[config.mk]
export PLATFORM = asap7
export DESIGN_NAME = sram_port_arbiter_flat
export DESIGN_NICKNAME = d
export VERILOG_FILES = /design/src/rtl/sram_port_arbiter_if.sv /design/src/rtl/sram_port_arbiter.sv /design/src/flat_wrapper.sv
export SDC_FILE = /design/constraint.sdc
export NUM_CORES = 1
export LEC_CHECK = 0
export ABC_AREA = 1
export BUFFER_PORTS_ARGS = -buffer_cell BUFx2_ASAP7_75t_R
export CAP_MARGIN = 10
export CORE_MARGIN = 1.2
export CORE_UTILIZATION = 44
export CORNER = WC
export CTS_CLUSTER_SIZE = 20
export DETAILED_ROUTE_END_ITERATION = 8
export PLACE_DENSITY = 0.84
export SKIP_CTS_REPAIR_TIMING = 1
export SLEW_MARGIN = 20
export SYNTH_ARGS = -nofsm -noshare
export SYNTH_HDL_FRONTEND = slang
export SYNTH_SLANG_ARGS = --single-unit
[constraint.sdc]
# times in ps, capacitances in fF
create_clock -name Clock -period 610 [get_ports Clock]
set_input_delay 122 -clock Clock [delete_from_list [all_inputs] [get_ports Clock]]
set_output_delay 122 -clock Clock [all_outputs]
set_load 1 [all_outputs]
[src/rtl/sram_port_arbiter_if.sv]
// sram_port_arbiter_if: per-port request/grant bundle plus the shared SRAM_Controller port and
// the tagged read-return path of the four-port SRAM arbiter.
interface sram_port_arbiter_if;
   logic [3:0]       Req;
   logic [3:0][17:0] Req_address;
   logic [3:0][15:0] Req_write_data;
   logic [3:0]       Req_we_n;
   logic [3:0]       Grant;
   logic [17:0]      SRAM_address;
   logic [15:0]      SRAM_write_data;
   logic             SRAM_we_n;
   logic [15:0]      SRAM_read_data;
   logic [15:0]      Read_data;
   logic [3:0]       Read_valid;
   logic             Busy;
   modport master (
      output Req, Req_address, Req_write_data, Req_we_n, SRAM_read_data,
      input  Grant, SRAM_address, SRAM_write_data, SRAM_we_n, Read_data, Read_valid, Busy
   );
   modport slave (
      input  Req, Req_address, Req_write_data, Req_we_n, SRAM_read_data,
      output Grant, SRAM_address, SRAM_write_data, SRAM_we_n, Read_data, Read_valid, Busy
   );
endinterface

[src/rtl/sram_port_arbiter.sv]
// sram_port_arbiter: shares one SRAM port among VGA (pre-emptive port 0) and round-robin,
// burst-limited ports 1-3; read returns are tagged and strobed back to the issuing port.
module sram_port_arbiter #(
   parameter int READ_LATENCY = 3,
   parameter int MAX_BURST    = 16
) (
   input logic Clock,
   input logic Resetn,
   sram_port_arbiter_if.slave bus
);
   localparam int P = READ_LATENCY - 1;
   localparam logic [8:0] MAXB = 9'(MAX_BURST);
   logic [3:0]        grant_q, grant_d, rv_q;
   logic [1:0]        rr_q, rr_d, sel, other, fresh;
   logic [7:0]        burst_q, burst_d;
   logic [8:0]        cnt;
   logic              acc, rd;
   logic [P-1:0]      tv_q;
   logic [P-1:0][1:0] tid_q;
   logic [15:0]       rdata_q;
   // first requesting port among 1..3 after p in rotating order (0 = none)
   function automatic logic [1:0] pick(input logic [3:0] r, input logic [1:0] p);
      logic [1:0] c;
      pick = 2'd0;
      c = p;
      for (int i = 0; i < 3; i++) begin
         c = (c == 2'd3) ? 2'd1 : c + 2'd1;
         if (r[c] && pick == 2'd0) pick = c;
      end
   endfunction
   always_comb begin
      sel     = grant_q[3] ? 2'd3 : grant_q[2] ? 2'd2 : grant_q[1] ? 2'd1 : 2'd0;
      acc     = |(grant_q & bus.Req);
      rd      = acc && bus.Req_we_n[sel];
      cnt     = {1'b0, burst_q} + {8'd0, acc && sel != 2'd0};
      other   = pick(bus.Req & ~(4'b0001 << sel), sel);
      fresh   = pick(bus.Req, rr_q);
      grant_d = bus.Req[0] ? 4'b0001 :
                (acc && sel != 2'd0) ? ((cnt < MAXB || other == 2'd0) ? grant_q : 4'b0001 << other) :
                (fresh != 2'd0) ? 4'b0001 << fresh : 4'b0000;
      rr_d    = grant_d[3] ? 2'd3 : grant_d[2] ? 2'd2 : grant_d[1] ? 2'd1 : rr_q;
      burst_d = (grant_d != grant_q) ? 8'd0 : (cnt > MAXB) ? MAXB[7:0] : cnt[7:0];
   end
   assign bus.Grant           = grant_q;
   assign bus.SRAM_we_n       = acc ? bus.Req_we_n[sel] : 1'b1;
   assign bus.SRAM_address    = acc ? bus.Req_address[sel] : 18'd0;
   assign bus.SRAM_write_data = acc ? bus.Req_write_data[sel] : 16'd0;
   assign bus.Read_valid      = rv_q;
   assign bus.Read_data       = rdata_q;
   assign bus.Busy            = |grant_q || |tv_q;
   // tag pipeline: SRAM data is captured as the tag leaves the last stage
   always_ff @(posedge Clock or negedge Resetn) begin
      if (!Resetn) begin
         grant_q <= 4'b0000;
         rr_q    <= 2'd3;
         burst_q <= 8'd0;
         tv_q    <= '0;
         tid_q   <= '0;
         rv_q    <= 4'b0000;
         rdata_q <= 16'd0;
      end else begin
         grant_q  <= grant_d;
         rr_q     <= rr_d;
         burst_q  <= burst_d;
         tv_q[0]  <= rd;
         tid_q[0] <= sel;
         for (int i = 1; i < P; i++) begin
            tv_q[i]  <= tv_q[i-1];
            tid_q[i] <= tid_q[i-1];
         end
         rv_q <= tv_q[P-1] ? 4'b0001 << tid_q[P-1] : 4'b0000;
         if (tv_q[P-1]) rdata_q <= bus.SRAM_read_data;
      end
   end
endmodule

[src/flat_wrapper.sv]
// flat-port wrapper written by rule: the top's interface ports become plain ports
module sram_port_arbiter_flat 
#(
   parameter int READ_LATENCY = 3,
   parameter int MAX_BURST    = 16
)
  (Clock, Resetn, bus_Req, bus_Req_address, bus_Req_write_data, bus_Req_we_n, bus_SRAM_read_data, bus_Grant, bus_SRAM_address, bus_SRAM_write_data, bus_SRAM_we_n, bus_Read_data, bus_Read_valid, bus_Busy);
  sram_port_arbiter_if bus_i ();
  input logic Clock;
  input logic Resetn;
  input wire logic [$bits(bus_i.Req)-1:0] bus_Req;
  input wire logic [$bits(bus_i.Req_address)-1:0] bus_Req_address;
  input wire logic [$bits(bus_i.Req_write_data)-1:0] bus_Req_write_data;
  input wire logic [$bits(bus_i.Req_we_n)-1:0] bus_Req_we_n;
  input wire logic [$bits(bus_i.SRAM_read_data)-1:0] bus_SRAM_read_data;
  output wire logic [$bits(bus_i.Grant)-1:0] bus_Grant;
  output wire logic [$bits(bus_i.SRAM_address)-1:0] bus_SRAM_address;
  output wire logic [$bits(bus_i.SRAM_write_data)-1:0] bus_SRAM_write_data;
  output wire logic [$bits(bus_i.SRAM_we_n)-1:0] bus_SRAM_we_n;
  output wire logic [$bits(bus_i.Read_data)-1:0] bus_Read_data;
  output wire logic [$bits(bus_i.Read_valid)-1:0] bus_Read_valid;
  output wire logic [$bits(bus_i.Busy)-1:0] bus_Busy;
  assign bus_i.Req = bus_Req;
  assign bus_i.Req_address = bus_Req_address;
  assign bus_i.Req_write_data = bus_Req_write_data;
  assign bus_i.Req_we_n = bus_Req_we_n;
  assign bus_i.SRAM_read_data = bus_SRAM_read_data;
  assign bus_Grant = bus_i.Grant;
  assign bus_SRAM_address = bus_i.SRAM_address;
  assign bus_SRAM_write_data = bus_i.SRAM_write_data;
  assign bus_SRAM_we_n = bus_i.SRAM_we_n;
  assign bus_Read_data = bus_i.Read_data;
  assign bus_Read_valid = bus_i.Read_valid;
  assign bus_Busy = bus_i.Busy;
  sram_port_arbiter #(.READ_LATENCY(READ_LATENCY), .MAX_BURST(MAX_BURST)) u_core (.Clock(Clock), .Resetn(Resetn), .bus(bus_i));
endmodule
==> impl_metrics.env, run 1 <==
export IMPL_outcome="complete, but fails checks"
export IMPL_violations="negative setup slack"
export IMPL_synth_async_reset_ratio=1.000
export IMPL_synthFlopType="DFFASRHQNx1"
export IMPL_worstHoldPathType="in -> async"
export IMPL_synth_top_area_share=0.2597
export IMPL_ys_seq_elements=37
export IMPL_cts_buffers_inserted=5
export IMPL_synth_compound_area_frac=0.4334
export IMPL_clk_pin_slew_worst_paths_ps=33
export IMPL_cts_sinks=37
export IMPL_crit_start="u_core.bus.Grant[2]"
export IMPL_crit_type="reg -> out"
export IMPL_timing_final_max_slew_violations=0
export IMPL_ys_types=29
export IMPL_arrival_ps=498
export IMPL_fin_crit_ps=619.9
export IMPL_m2_usage=0.1890
export IMPL_critical_path_required_ps=488
export IMPL_worst_slack_ps=-9.895
export IMPL_ir_worst_vdd_mv=3.801
export IMPL_first_iter_violations=80
export IMPL_clkPwrFrac=0.072
export IMPL_ant_nets=0
export IMPL_synth_xor_area_share=0.01763
export IMPL_pin_count=222
export IMPL_r2r_cells=15
export IMPL_fmaxAchievable_mhz=1613
export IMPL_critPathLaunchType="flop"
export IMPL_p_sw_mw=0.2427
export IMPL_synth_fa_ha_area_frac=0
export IMPL_area_growth_pct=44.61
export IMPL_max_cap_violations=0
export IMPL_period_share=1.016
export IMPL_grtUsageTotal=0.1050
export IMPL_finalWirelength_um=1708
export IMPL_p_int_mw=0.3312
export IMPL_h_tree_depth=2
export IMPL_tightest_slew_ps=229.7
export IMPL_slowest_stage="DFFASRHQNx1"
export IMPL_yosysTopAreaCell="OA21x2"
export IMPL_utilization=0.6475
export IMPL_r2r_start="u_core.bus.Grant[2]"
export IMPL_swShare=0.4222
export IMPL_cts_root_buf="BUFx4"
export IMPL_port_buffers=221
export IMPL_fp_row_count=41
export IMPL_ys_warn_count=1
export IMPL_start_util=0.4477
export IMPL_power_frac_seq=0.160
export IMPL_vias_per_cell=6.465
export IMPL_yosysMostFrequentCell="OA21x2"
export IMPL_drtPass1Iterations=3
export IMPL_cts_tree="done"
export IMPL_synth_simple_area_share=0.1926
export IMPL_fin_worst_skew_ps=5.455
export IMPL_avgSynthCellArea_um2=0.1157
export IMPL_synth_commonest_cells="OA21x2 (141), AO21x1 (55), INVx1 (53)"
export IMPL_cp_max_fo=23
export IMPL_dpl_hpwl_um=1413
export IMPL_antennaDiodeCount=0
export IMPL_syn_inst=479
export IMPL_place_ws_ps=-8.168
export IMPL_grt_overflow_total=0
export IMPL_die_w_um=13.62
export IMPL_rsz0062_at_grt="true"
export IMPL_leakage_nw=957.7
export IMPL_pwr_share_comb=0.769
export IMPL_synthesis_area_um2=55.40
export IMPL_dieArea_um2=185.5
export IMPL_drive_gt1_frac=0.5875
export IMPL_nets=927
export IMPL_m4_usage=0.07898
export IMPL_drcViolationCount=0
export IMPL_dr_total_vias=5482
export IMPL_yosysSeqAreaShare=0.2532
export IMPL_drt_wirelength_per_cell_um=2.014
export IMPL_max_slew_margin_rel=0.2822
export IMPL_hold_viol_final=0
export IMPL_clk_latency_ps=80
export IMPL_worstSetupEndpointType="output pin"
export IMPL_pwr_density_cell_nw_per_um2=7175
export IMPL_place_congestion=0.5631
export IMPL_finalSetupViolCount=30
export IMPL_synth_comb_area_leader="compound AO/OA/AOI/OAI gates"
export IMPL_grt_start_max_net_pins=48
export IMPL_clockBufferDepth=2
export IMPL_grt_pass1_wl_um=2491
export IMPL_die_y_um=13.62
export IMPL_top_usage_layer="M3"
export IMPL_first_global_vias=5373
export IMPL_slowest_delay_ps=130
export IMPL_grtUsagem3=0.2134
export IMPL_fillers=683
export IMPL_core_area_um2=123.7
export IMPL_synth_top_cells_by_area="OA21x2 (26%), DFFASRHQNx1 (25%), AO21x1 (8.7%)"
export IMPL_path_cells="NAND2x2, NOR2x2, NOR2x2, BUFx6f, BUFx12f, OA21x2, OA21x2, BUFx2"
[stage by stage]
stage / hold slack, ps / cell area, um2 / setup TNS (ps) / instances / power [mW]
after floorplan: 67.23 / 57.17 / -159.7 / 515 / 0.4062
after global placement: 68.24 / 75.52 / 0 / 820 / 0.4897
after detailed placement: 68.10 / 75.52 / -30.75 / 820 / 0.4962
after CTS: 48.22 / 76.52 / -2334 / 828 / 0.5377
after global routing: 46.60 / 80.12 / -661.4 / 848 / 0.5989
final: 47.79 / 80.12 / -171.8 / 848 / 0.5748
[critical path: cells and delay by family (launching register included)]
family,cells,cell delay (ps)
and+or+nand+nor,3,125
DFF,1,130
AOI/OAI and AO/OA,2,65
buffers and inverters,3,91
[layer usage]
layer | up-vias | wire length (um) | share of wire
M1 | 2139 | - | -
M2 | 2802 | 493 | 0.29
M3 | 422 | 802 | 0.47
M4 | 119 | 299 | 0.18
M5 | 0 | 112 | 0.066
M6 | 0 | 0 | 0
M7 | - | 0 | 0
[placed cells by master (no fill, tap or decap), drive strengths merged]
cell type and instances:
AND2 1, AND3 5, AO21 55, AOI21 17, AOI22 2, BUF 283, DFFASRHQN 37, INV 61
NAND2 33, NAND3 7, NOR2 50, NOR3 7, OA21 141, OAI21 18, OAI22 3, OR3 2
OR4 1, TIEHI 37, XOR2 6
[flip-flops by register name (all words and copies together) (netlist names)]
signal	count
u_core.burst_q	5
u_core.bus.Grant	4
u_core.bus.Read_data	16
u_core.bus.Read_valid	4
u_core.rr_q	2
u_core.tid_q	4
u_core.tv_q	2
[power by group through the flow]
stage	Sequential [mW]	Clock, mW	Combinational (mW)
after global placement	0.0931	0	0.397
after floorplan	0.0908	0	0.315
final	0.0918	0.0412	0.442
after global routing	0.0930	0.0436	0.462
after CTS	0.0927	0.0414	0.404
after detailed placement	0.0940	0	0.402
[layout make-up]
class / instances / area (um2) / share of cell area
flip-flops and latches: 37 / 14.03 / 0.1751
multi-input cells: 348 / 35.84 / 0.4473
inverters: 61 / 3.033 / 0.03785
well taps: 82 / 2.391 / 0.02985
tie cells: 37 / 1.618 / 0.02020
clock buffers: 8 / 0.9914 / 0.01237
repair buffers: 275 / 22.22 / 0.2773
[logic make-up (layout without fill, tap and decap cells)]
family                    count (synthesis)  in the layout
other                                     1             37
xor gates and xnor gates                  6              6
AOI/OAI and AO/OA                       236            236
buffers and inverters                    93            344
and+or+nand+nor                         106            106
DFF                                      37             37
[final timing paths]
check                                           endpoint  slack [ps]
worst max-delay path                bus_SRAM_address[16]         -10
worst min register to register           u_core.tid_q[2]          67
min in group Clock                       u_core.tid_q[2]          67
worst min-delay path             u_core.bus.Read_data[4]          48
worst max register to register         u_core.burst_q[1]        -0.6
max in group asynchronous       u_core.bus.Read_data[12]         416
(Power assumes the default switching activity.)
==> inputs of run 2 (changes only) <==
==> constraint.sdc (replaced) <==
# times in ps, capacitances in fF
create_clock -name Clock -period 610 [get_ports Clock]
set_input_delay 61 -clock Clock [delete_from_list [all_inputs] [get_ports Clock]]
set_output_delay 61 -clock Clock [all_outputs]
set_load 1 [all_outputs]
==> run 2 against run 1 <==
The run still ends with negative setup slack unresolved. Hold slack got worse by 42 ps. First-iteration DRC count is 24% higher. Global-route usage is 0.20 points lower. Total power decreased by 5.4%. Critical path depth rose by 6. Flip-flop and latch count is the same. Final area down 4.0%. Count of clock-buffer cells in the layout shrank 1. Via count fell by 1.9%. Register-to-register slack got worse by 19 ps. Largest cell class unchanged. Core utilization is 2.6 points lower.
==> impl_metrics.env, run 2 (synthesis results as in run 1) <==
export IMPL_vias_per_cell=6.504
export IMPL_cts_tree="done"
export IMPL_arrival_ps=678
export IMPL_path_common_cell="NAND2x2"
export IMPL_finalSetupViolCount=6
export IMPL_cp_max_fo=5
export IMPL_cp_num_buf_inv=3
export IMPL_grtUsagem3=0.2126
export IMPL_ff2ff_setup_slack_ps=-19
export IMPL_m2_usage=0.1875
export IMPL_min_to="u_core.bus.Read_data[11]"
export IMPL_finalWirelength_um=1625
export IMPL_r2r_start="u_core.bus.Grant[3]"
export IMPL_path_delay_family="simple AND/OR/NAND/NOR gates"
export IMPL_slowest_stage="DFFASRHQNx1"
export IMPL_drtPass1Iterations=3
export IMPL_cts_sinks=37
export IMPL_max_slew_margin_rel=0.2944
export IMPL_violations="negative setup slack"
export IMPL_multi_input_area_um2=35.90
export IMPL_regArea_um2=14.03
export IMPL_grt_overflow_total=0
export IMPL_tightest_slew_ps=225.8
export IMPL_grt_pass1_wl_um=2478
export IMPL_fin_worst_skew_ps=6.147
export IMPL_port_buffers=221
export IMPL_dr_total_vias=5379
export IMPL_antennaDiodeCount=0
export IMPL_period_share=1.032
export IMPL_place_congestion=0.6005
export IMPL_drive_gt1_frac=0.5758
export IMPL_cp_depth=14
export IMPL_area_growth_pct=38.87
export IMPL_fillers=641
export IMPL_dpl_hpwl_um=1369
export IMPL_worstHoldPathType="in -> reg"
export IMPL_leakage_nw=880.2
export IMPL_rsz0062_at_grt="true"
export IMPL_drcViolationCount=0
export IMPL_grt_start_max_net_pins=47
export IMPL_pwr_density_cell_nw_per_um2=7071
export IMPL_ant_nets=0
export IMPL_cts_root_buf="BUFx4"
export IMPL_crit_type="reg -> reg"
export IMPL_slowest_delay_ps=132
export IMPL_top_usage_layer="M3"
export IMPL_wl_m2_um=463
export IMPL_start_util=0.4477
export IMPL_worst_r2r_endpoint="u_core.burst_q[4]"
export IMPL_cts_buffers_inserted=5
export IMPL_clk_latency_ps=81
export IMPL_outcome="complete, but fails checks"
export IMPL_max_cap_violations=0
export IMPL_critPathLaunchType="flop"
export IMPL_hold_viol_final=0
export IMPL_m4_usage=0.07855
export IMPL_first_global_vias=5347
export IMPL_worstSetupEndpointType="flop"
export IMPL_place_ws_ps=-29.35
export IMPL_timing_final_max_slew_violations=0
export IMPL_fin_crit_ps=629.4
export IMPL_dieArea_um2=185.5
export IMPL_core_area_um2=123.7
export IMPL_critical_path_required_ps=659
export IMPL_grtUsageTotal=0.1030
export IMPL_nets=906
export IMPL_h_tree_depth=2
export IMPL_die_w_um=13.62
export IMPL_worst_slack_ps=-19.42
export IMPL_fp_row_count=41
export IMPL_fmaxAchievable_mhz=1589
export IMPL_path_cells="BUFx3, NAND2x2, INVx5, NAND2x2, OAI21x1, NOR3x2, AOI21x1, INVx3, OAI21x1, NAND3x1, AOI21x1, XOR2x2, NAND2x2, NOR3x1"
export IMPL_largest_register_ffs=16
export IMPL_m3_length_um=768
export IMPL_min_from="bus_SRAM_read_data[11]"
export IMPL_layout_commonest_cell="BUFx2"
export IMPL_final_cell_mix="BUFx2 (241), OA21x2 (141), AO21x1 (55)"
export IMPL_hold_depth=2
export IMPL_drt_wirelength_per_cell_um=1.965
export IMPL_r2r_cells=14
export IMPL_pin_count=222
export IMPL_first_iter_violations=99
export IMPL_route_m4_wl_um=297
export IMPL_clk_pin_slew_worst_paths_ps=37
export IMPL_clockBufferDepth=2
export IMPL_ir_worst_vdd_mv=3.889
export IMPL_power_mw=0.5440
export IMPL_die_y_um=13.62
run 2: cell types whose count changed in the layout (fill, tap and decap cells not counted), moves of 2 or more:
cell	delta
BUFx2	+15
BUFx6f	-6
NAND2x1	-2
NAND2x2	+2
BUFx12f	-4
BUFx3	-26
run 2: layout make-up:
cell class              instances  share of cell area
repair buffers                254              0.2479
inverters                      61             0.03809
flip-flops and latches         37              0.1823
clock buffers                   7             0.01194
clock inverters                 1            0.001137
well taps                      82             0.03108
multi-input cells             348              0.4666
tie cells                      37             0.02103
run 2: report_power, final:
group	switching (mW)	leakage [nW]	internal, mW
logic	0.203	782	0.206
clock network	0.0191	18.2	0.0230
registers	0.0150	79.6	0.0766
run 2: worst max path at each step:
stage	startpoint	to	slack, ps
global route	u_core.bus.Grant[3]	u_core.burst_q[4]	-35
detailed placement	u_core.bus.Grant[3]	u_core.burst_q[2]	-29
CTS	u_core.bus.Grant[3]	bus_SRAM_write_data[12]	-89
floorplan	u_core.bus.Grant[2]	u_core.burst_q[2]	-18
global placement	u_core.bus.Grant[3]	u_core.burst_q[3]	-6
finish	u_core.bus.Grant[3]	u_core.burst_q[4]	-19
run 2: stage by stage:
stage          hold slack, ps  utilization  cells  instance area [um2]  setup TNS, ps
5_1_grt                 2.387       0.6218    827                76.94         -207.7
3_5_place_dp            68.36       0.6009    807                74.36         -128.7
3_3_place_gp            68.68       0.6009    807                74.36         -28.81
4_1_cts                -14.92       0.6090    815                75.36          -3176
2_1_floorplan           18.16            -    515                56.95         -77.23
6_report                5.985       0.6218    827                76.94         -83.11
run 2: layer usage:
layer,up-vias,part of all wire
M1,2096,-
M2,2754,0.28
M3,435,0.47
M4,94,0.18
M5,0,0.058
M6,0,0
M7,-,0
==> inputs of run 3 (changes only) <==
--- a/config.mk
+++ b/config.mk
@@ -15,7 +15,6 @@
 export DETAILED_ROUTE_END_ITERATION = 8
 export PLACE_DENSITY = 0.84
 export SKIP_CTS_REPAIR_TIMING = 1
-export SLEW_MARGIN = 20
 export SYNTH_ARGS = -nofsm -noshare
 export SYNTH_HDL_FRONTEND = slang
 export SYNTH_SLANG_ARGS = --single-unit
==> constraint.sdc (replaced) <==
# times in ps, capacitances in fF
create_clock -name Clock -period 610 [get_ports Clock]
set_input_delay 30.5 -clock Clock [delete_from_list [all_inputs] [get_ports Clock]]
set_output_delay 30.5 -clock Clock [all_outputs]
set_load 1 [all_outputs]
==> run 3 against run 2 <==
The flow still finishes with violations (negative setup slack). Combinational power down 2%. Final area is 0.53% higher. Core utilization rose by 0.33 points. First-iteration DRC count decreased by 21%. Via count up 1.0%. Largest cell class unchanged. Hold slack worse by 3.0 ps. Fmax is 1.1% higher. Global-route usage down 0.081 points. Wire length increased by 1.3%. Highest routed layer is now M7. Clock power decreased by 14%.
==> impl_metrics.env, run 3 (synthesis results as in run 1) <==
export IMPL_outcome="complete, but fails checks"
export IMPL_violations="negative setup slack"
export IMPL_dr_total_vias=5435
export IMPL_min_from="bus_SRAM_read_data[1]"
export IMPL_cts_sinks=37
export IMPL_ir_worst_vdd_mv=4.567
export IMPL_pwr_share_comb=0.760
export IMPL_hold_depth=3
export IMPL_dpl_hpwl_um=1360
export IMPL_drt_wirelength_per_cell_um=1.955
export IMPL_first_global_vias=5252
export IMPL_worstSetupEndpointType="flop"
export IMPL_regArea_um2=14.03
export IMPL_leakage_nw=873.9
export IMPL_crit_type="reg -> reg"
export IMPL_worst_r2r_endpoint="u_core.burst_q[2]"
export IMPL_largest_register_ffs=16
export IMPL_p_sw_mw=0.2348
export IMPL_die_w_um=13.62
export IMPL_period_share=1.021
export IMPL_power_mw=0.5302
export IMPL_finalSetupViolCount=5
export IMPL_die_y_um=13.62
export IMPL_critPathLaunchType="flop"
export IMPL_start_util=0.4477
export IMPL_max_cap_violations=0
export IMPL_vias_per_cell=6.455
export IMPL_layout_commonest_cell="BUFx2"
export IMPL_arrival_ps=695
export IMPL_antennaDiodeCount=0
export IMPL_top_layer_used="M7"
export IMPL_clockBufferDepth=2
export IMPL_clk_pin_slew_worst_paths_ps=35
export IMPL_drcViolationCount=0
export IMPL_cts_tree="done"
export IMPL_route_m4_wl_um=278
export IMPL_cts_root_buf="BUFx4"
export IMPL_multi_input_area_um2=35.72
export IMPL_grt_pass1_wl_um=2460
export IMPL_pwr_density_cell_nw_per_um2=6855
export IMPL_core_area_um2=123.7
export IMPL_grt_overflow_total=0
export IMPL_ant_nets=0
export IMPL_max_slew_margin_rel=0.2950
export IMPL_fillers=655
export IMPL_pin_count=222
export IMPL_clkPwrFrac=0.068
export IMPL_wl_m2_um=490
export IMPL_ff2ff_setup_slack_ps=-13
export IMPL_h_tree_depth=2
export IMPL_critical_path_required_ps=683
export IMPL_r2r_cells=16
export IMPL_fp_row_count=41
export IMPL_drive_gt1_frac=0.5803
export IMPL_finalWirelength_um=1646
export IMPL_timing_final_max_slew_violations=0
export IMPL_grt_start_max_net_pins=46
export IMPL_worstHoldPathType="in -> reg"
export IMPL_tightest_slew_ps=225.6
export IMPL_final_cell_mix="BUFx2 (260), OA21x2 (141), AO21x1 (55)"
export IMPL_m3_length_um=766
export IMPL_hold_ws_ps=2.950
export IMPL_drtPass1Iterations=4
export IMPL_r2r_start="u_core.bus.Grant[3]"
export IMPL_power_frac_seq=0.172
export IMPL_fin_crit_ps=622.8
export IMPL_port_buffers=221
export IMPL_worst_slack_ps=-12.85
export IMPL_area_growth_pct=39.61
export IMPL_clk_latency_ps=79
export IMPL_cts_buffers_inserted=5
export IMPL_fin_worst_skew_ps=4.621
export IMPL_place_congestion=0.5884
export IMPL_nets=921
export IMPL_fmaxAchievable_mhz=1606
export IMPL_dieArea_um2=185.5
export IMPL_p_int_mw=0.2945
export IMPL_rsz0062_at_grt="true"
export IMPL_grtUsageTotal=0.1022
export IMPL_hold_viol_final=0
export IMPL_swShare=0.4429
export IMPL_crit_start="u_core.bus.Grant[3]"
export IMPL_cp_max_fo=5
export IMPL_first_iter_violations=78
export IMPL_min_to="u_core.bus.Read_data[1]"
## run 3: power groups by stage
stage	Clock, mW	Sequential [mW]	Combinational [mW]
6_report	0.0361	0.0912	0.403
3_3_place_gp	0	0.0924	0.388
2_1_floorplan	0	0.0906	0.315
3_5_place_dp	0	0.0932	0.395
5_1_grt	0.0382	0.0924	0.422
4_1_cts	0.0365	0.0919	0.396
## run 3: layer usage
metal / up-vias / global-route usage
M1: 2126 / -
M2: 2771 / 0.1898
M3: 420 / 0.2037
M4: 114 / 0.07507
M5: 2 / 0.03353
M6: 2 / 0.0003408
M7: - / 0.001578
## run 3: layout make-up
class                      count  share of cell area
clock buffer                   6            0.008860
tie                           37             0.02092
multi-input combinational    348              0.4618
tap                           82             0.03091
timing repair buffer         269              0.2564
sequential                    37              0.1813
inverter                      61             0.03770
clock inverter                 2            0.002074
## run 3: worst max-delay path by stage
stage,endpoint,slack [ps],cells after the start
6_report,u_core.burst_q[2],-13,16
5_1_grt,u_core.burst_q[1],-35,15
4_1_cts,bus_SRAM_we_n,-63,8
3_5_place_dp,u_core.burst_q[4],-32,14
3_3_place_gp,u_core.burst_q[1],-11,14
2_1_floorplan,u_core.burst_q[2],-18,15
## run 3: critical path, stage by stage, from the launching register on
cell and delay, ps:
DFFASRHQNx1 117, BUFx3 48, NAND2x2 29, NOR2x1 31
NAND2x1 45, BUFx2 40, INVx1 13, NOR2x1 17
NAND2x1 22, OAI21x1 30, OAI21x1 24, NAND3x1 27
NAND2x1 23, OAI21x1 28, NOR2x1 23, OAI21x1 55
NOR3x1 40
## run 3: stage by stage
stage	setup TNS, ps	cell area, um2	instances	util	worst slack (ps)
2_1_floorplan	-77.23	56.95	515	-	-18.32
3_3_place_gp	-53.60	74.15	805	0.5993	-11.23
3_5_place_dp	-151.0	74.15	805	0.5993	-31.92
4_1_cts	-1853	75.00	813	0.6061	-63.31
5_1_grt	-179.4	77.35	842	0.6251	-34.89
6_report	-55.37	77.35	842	0.6251	-12.85
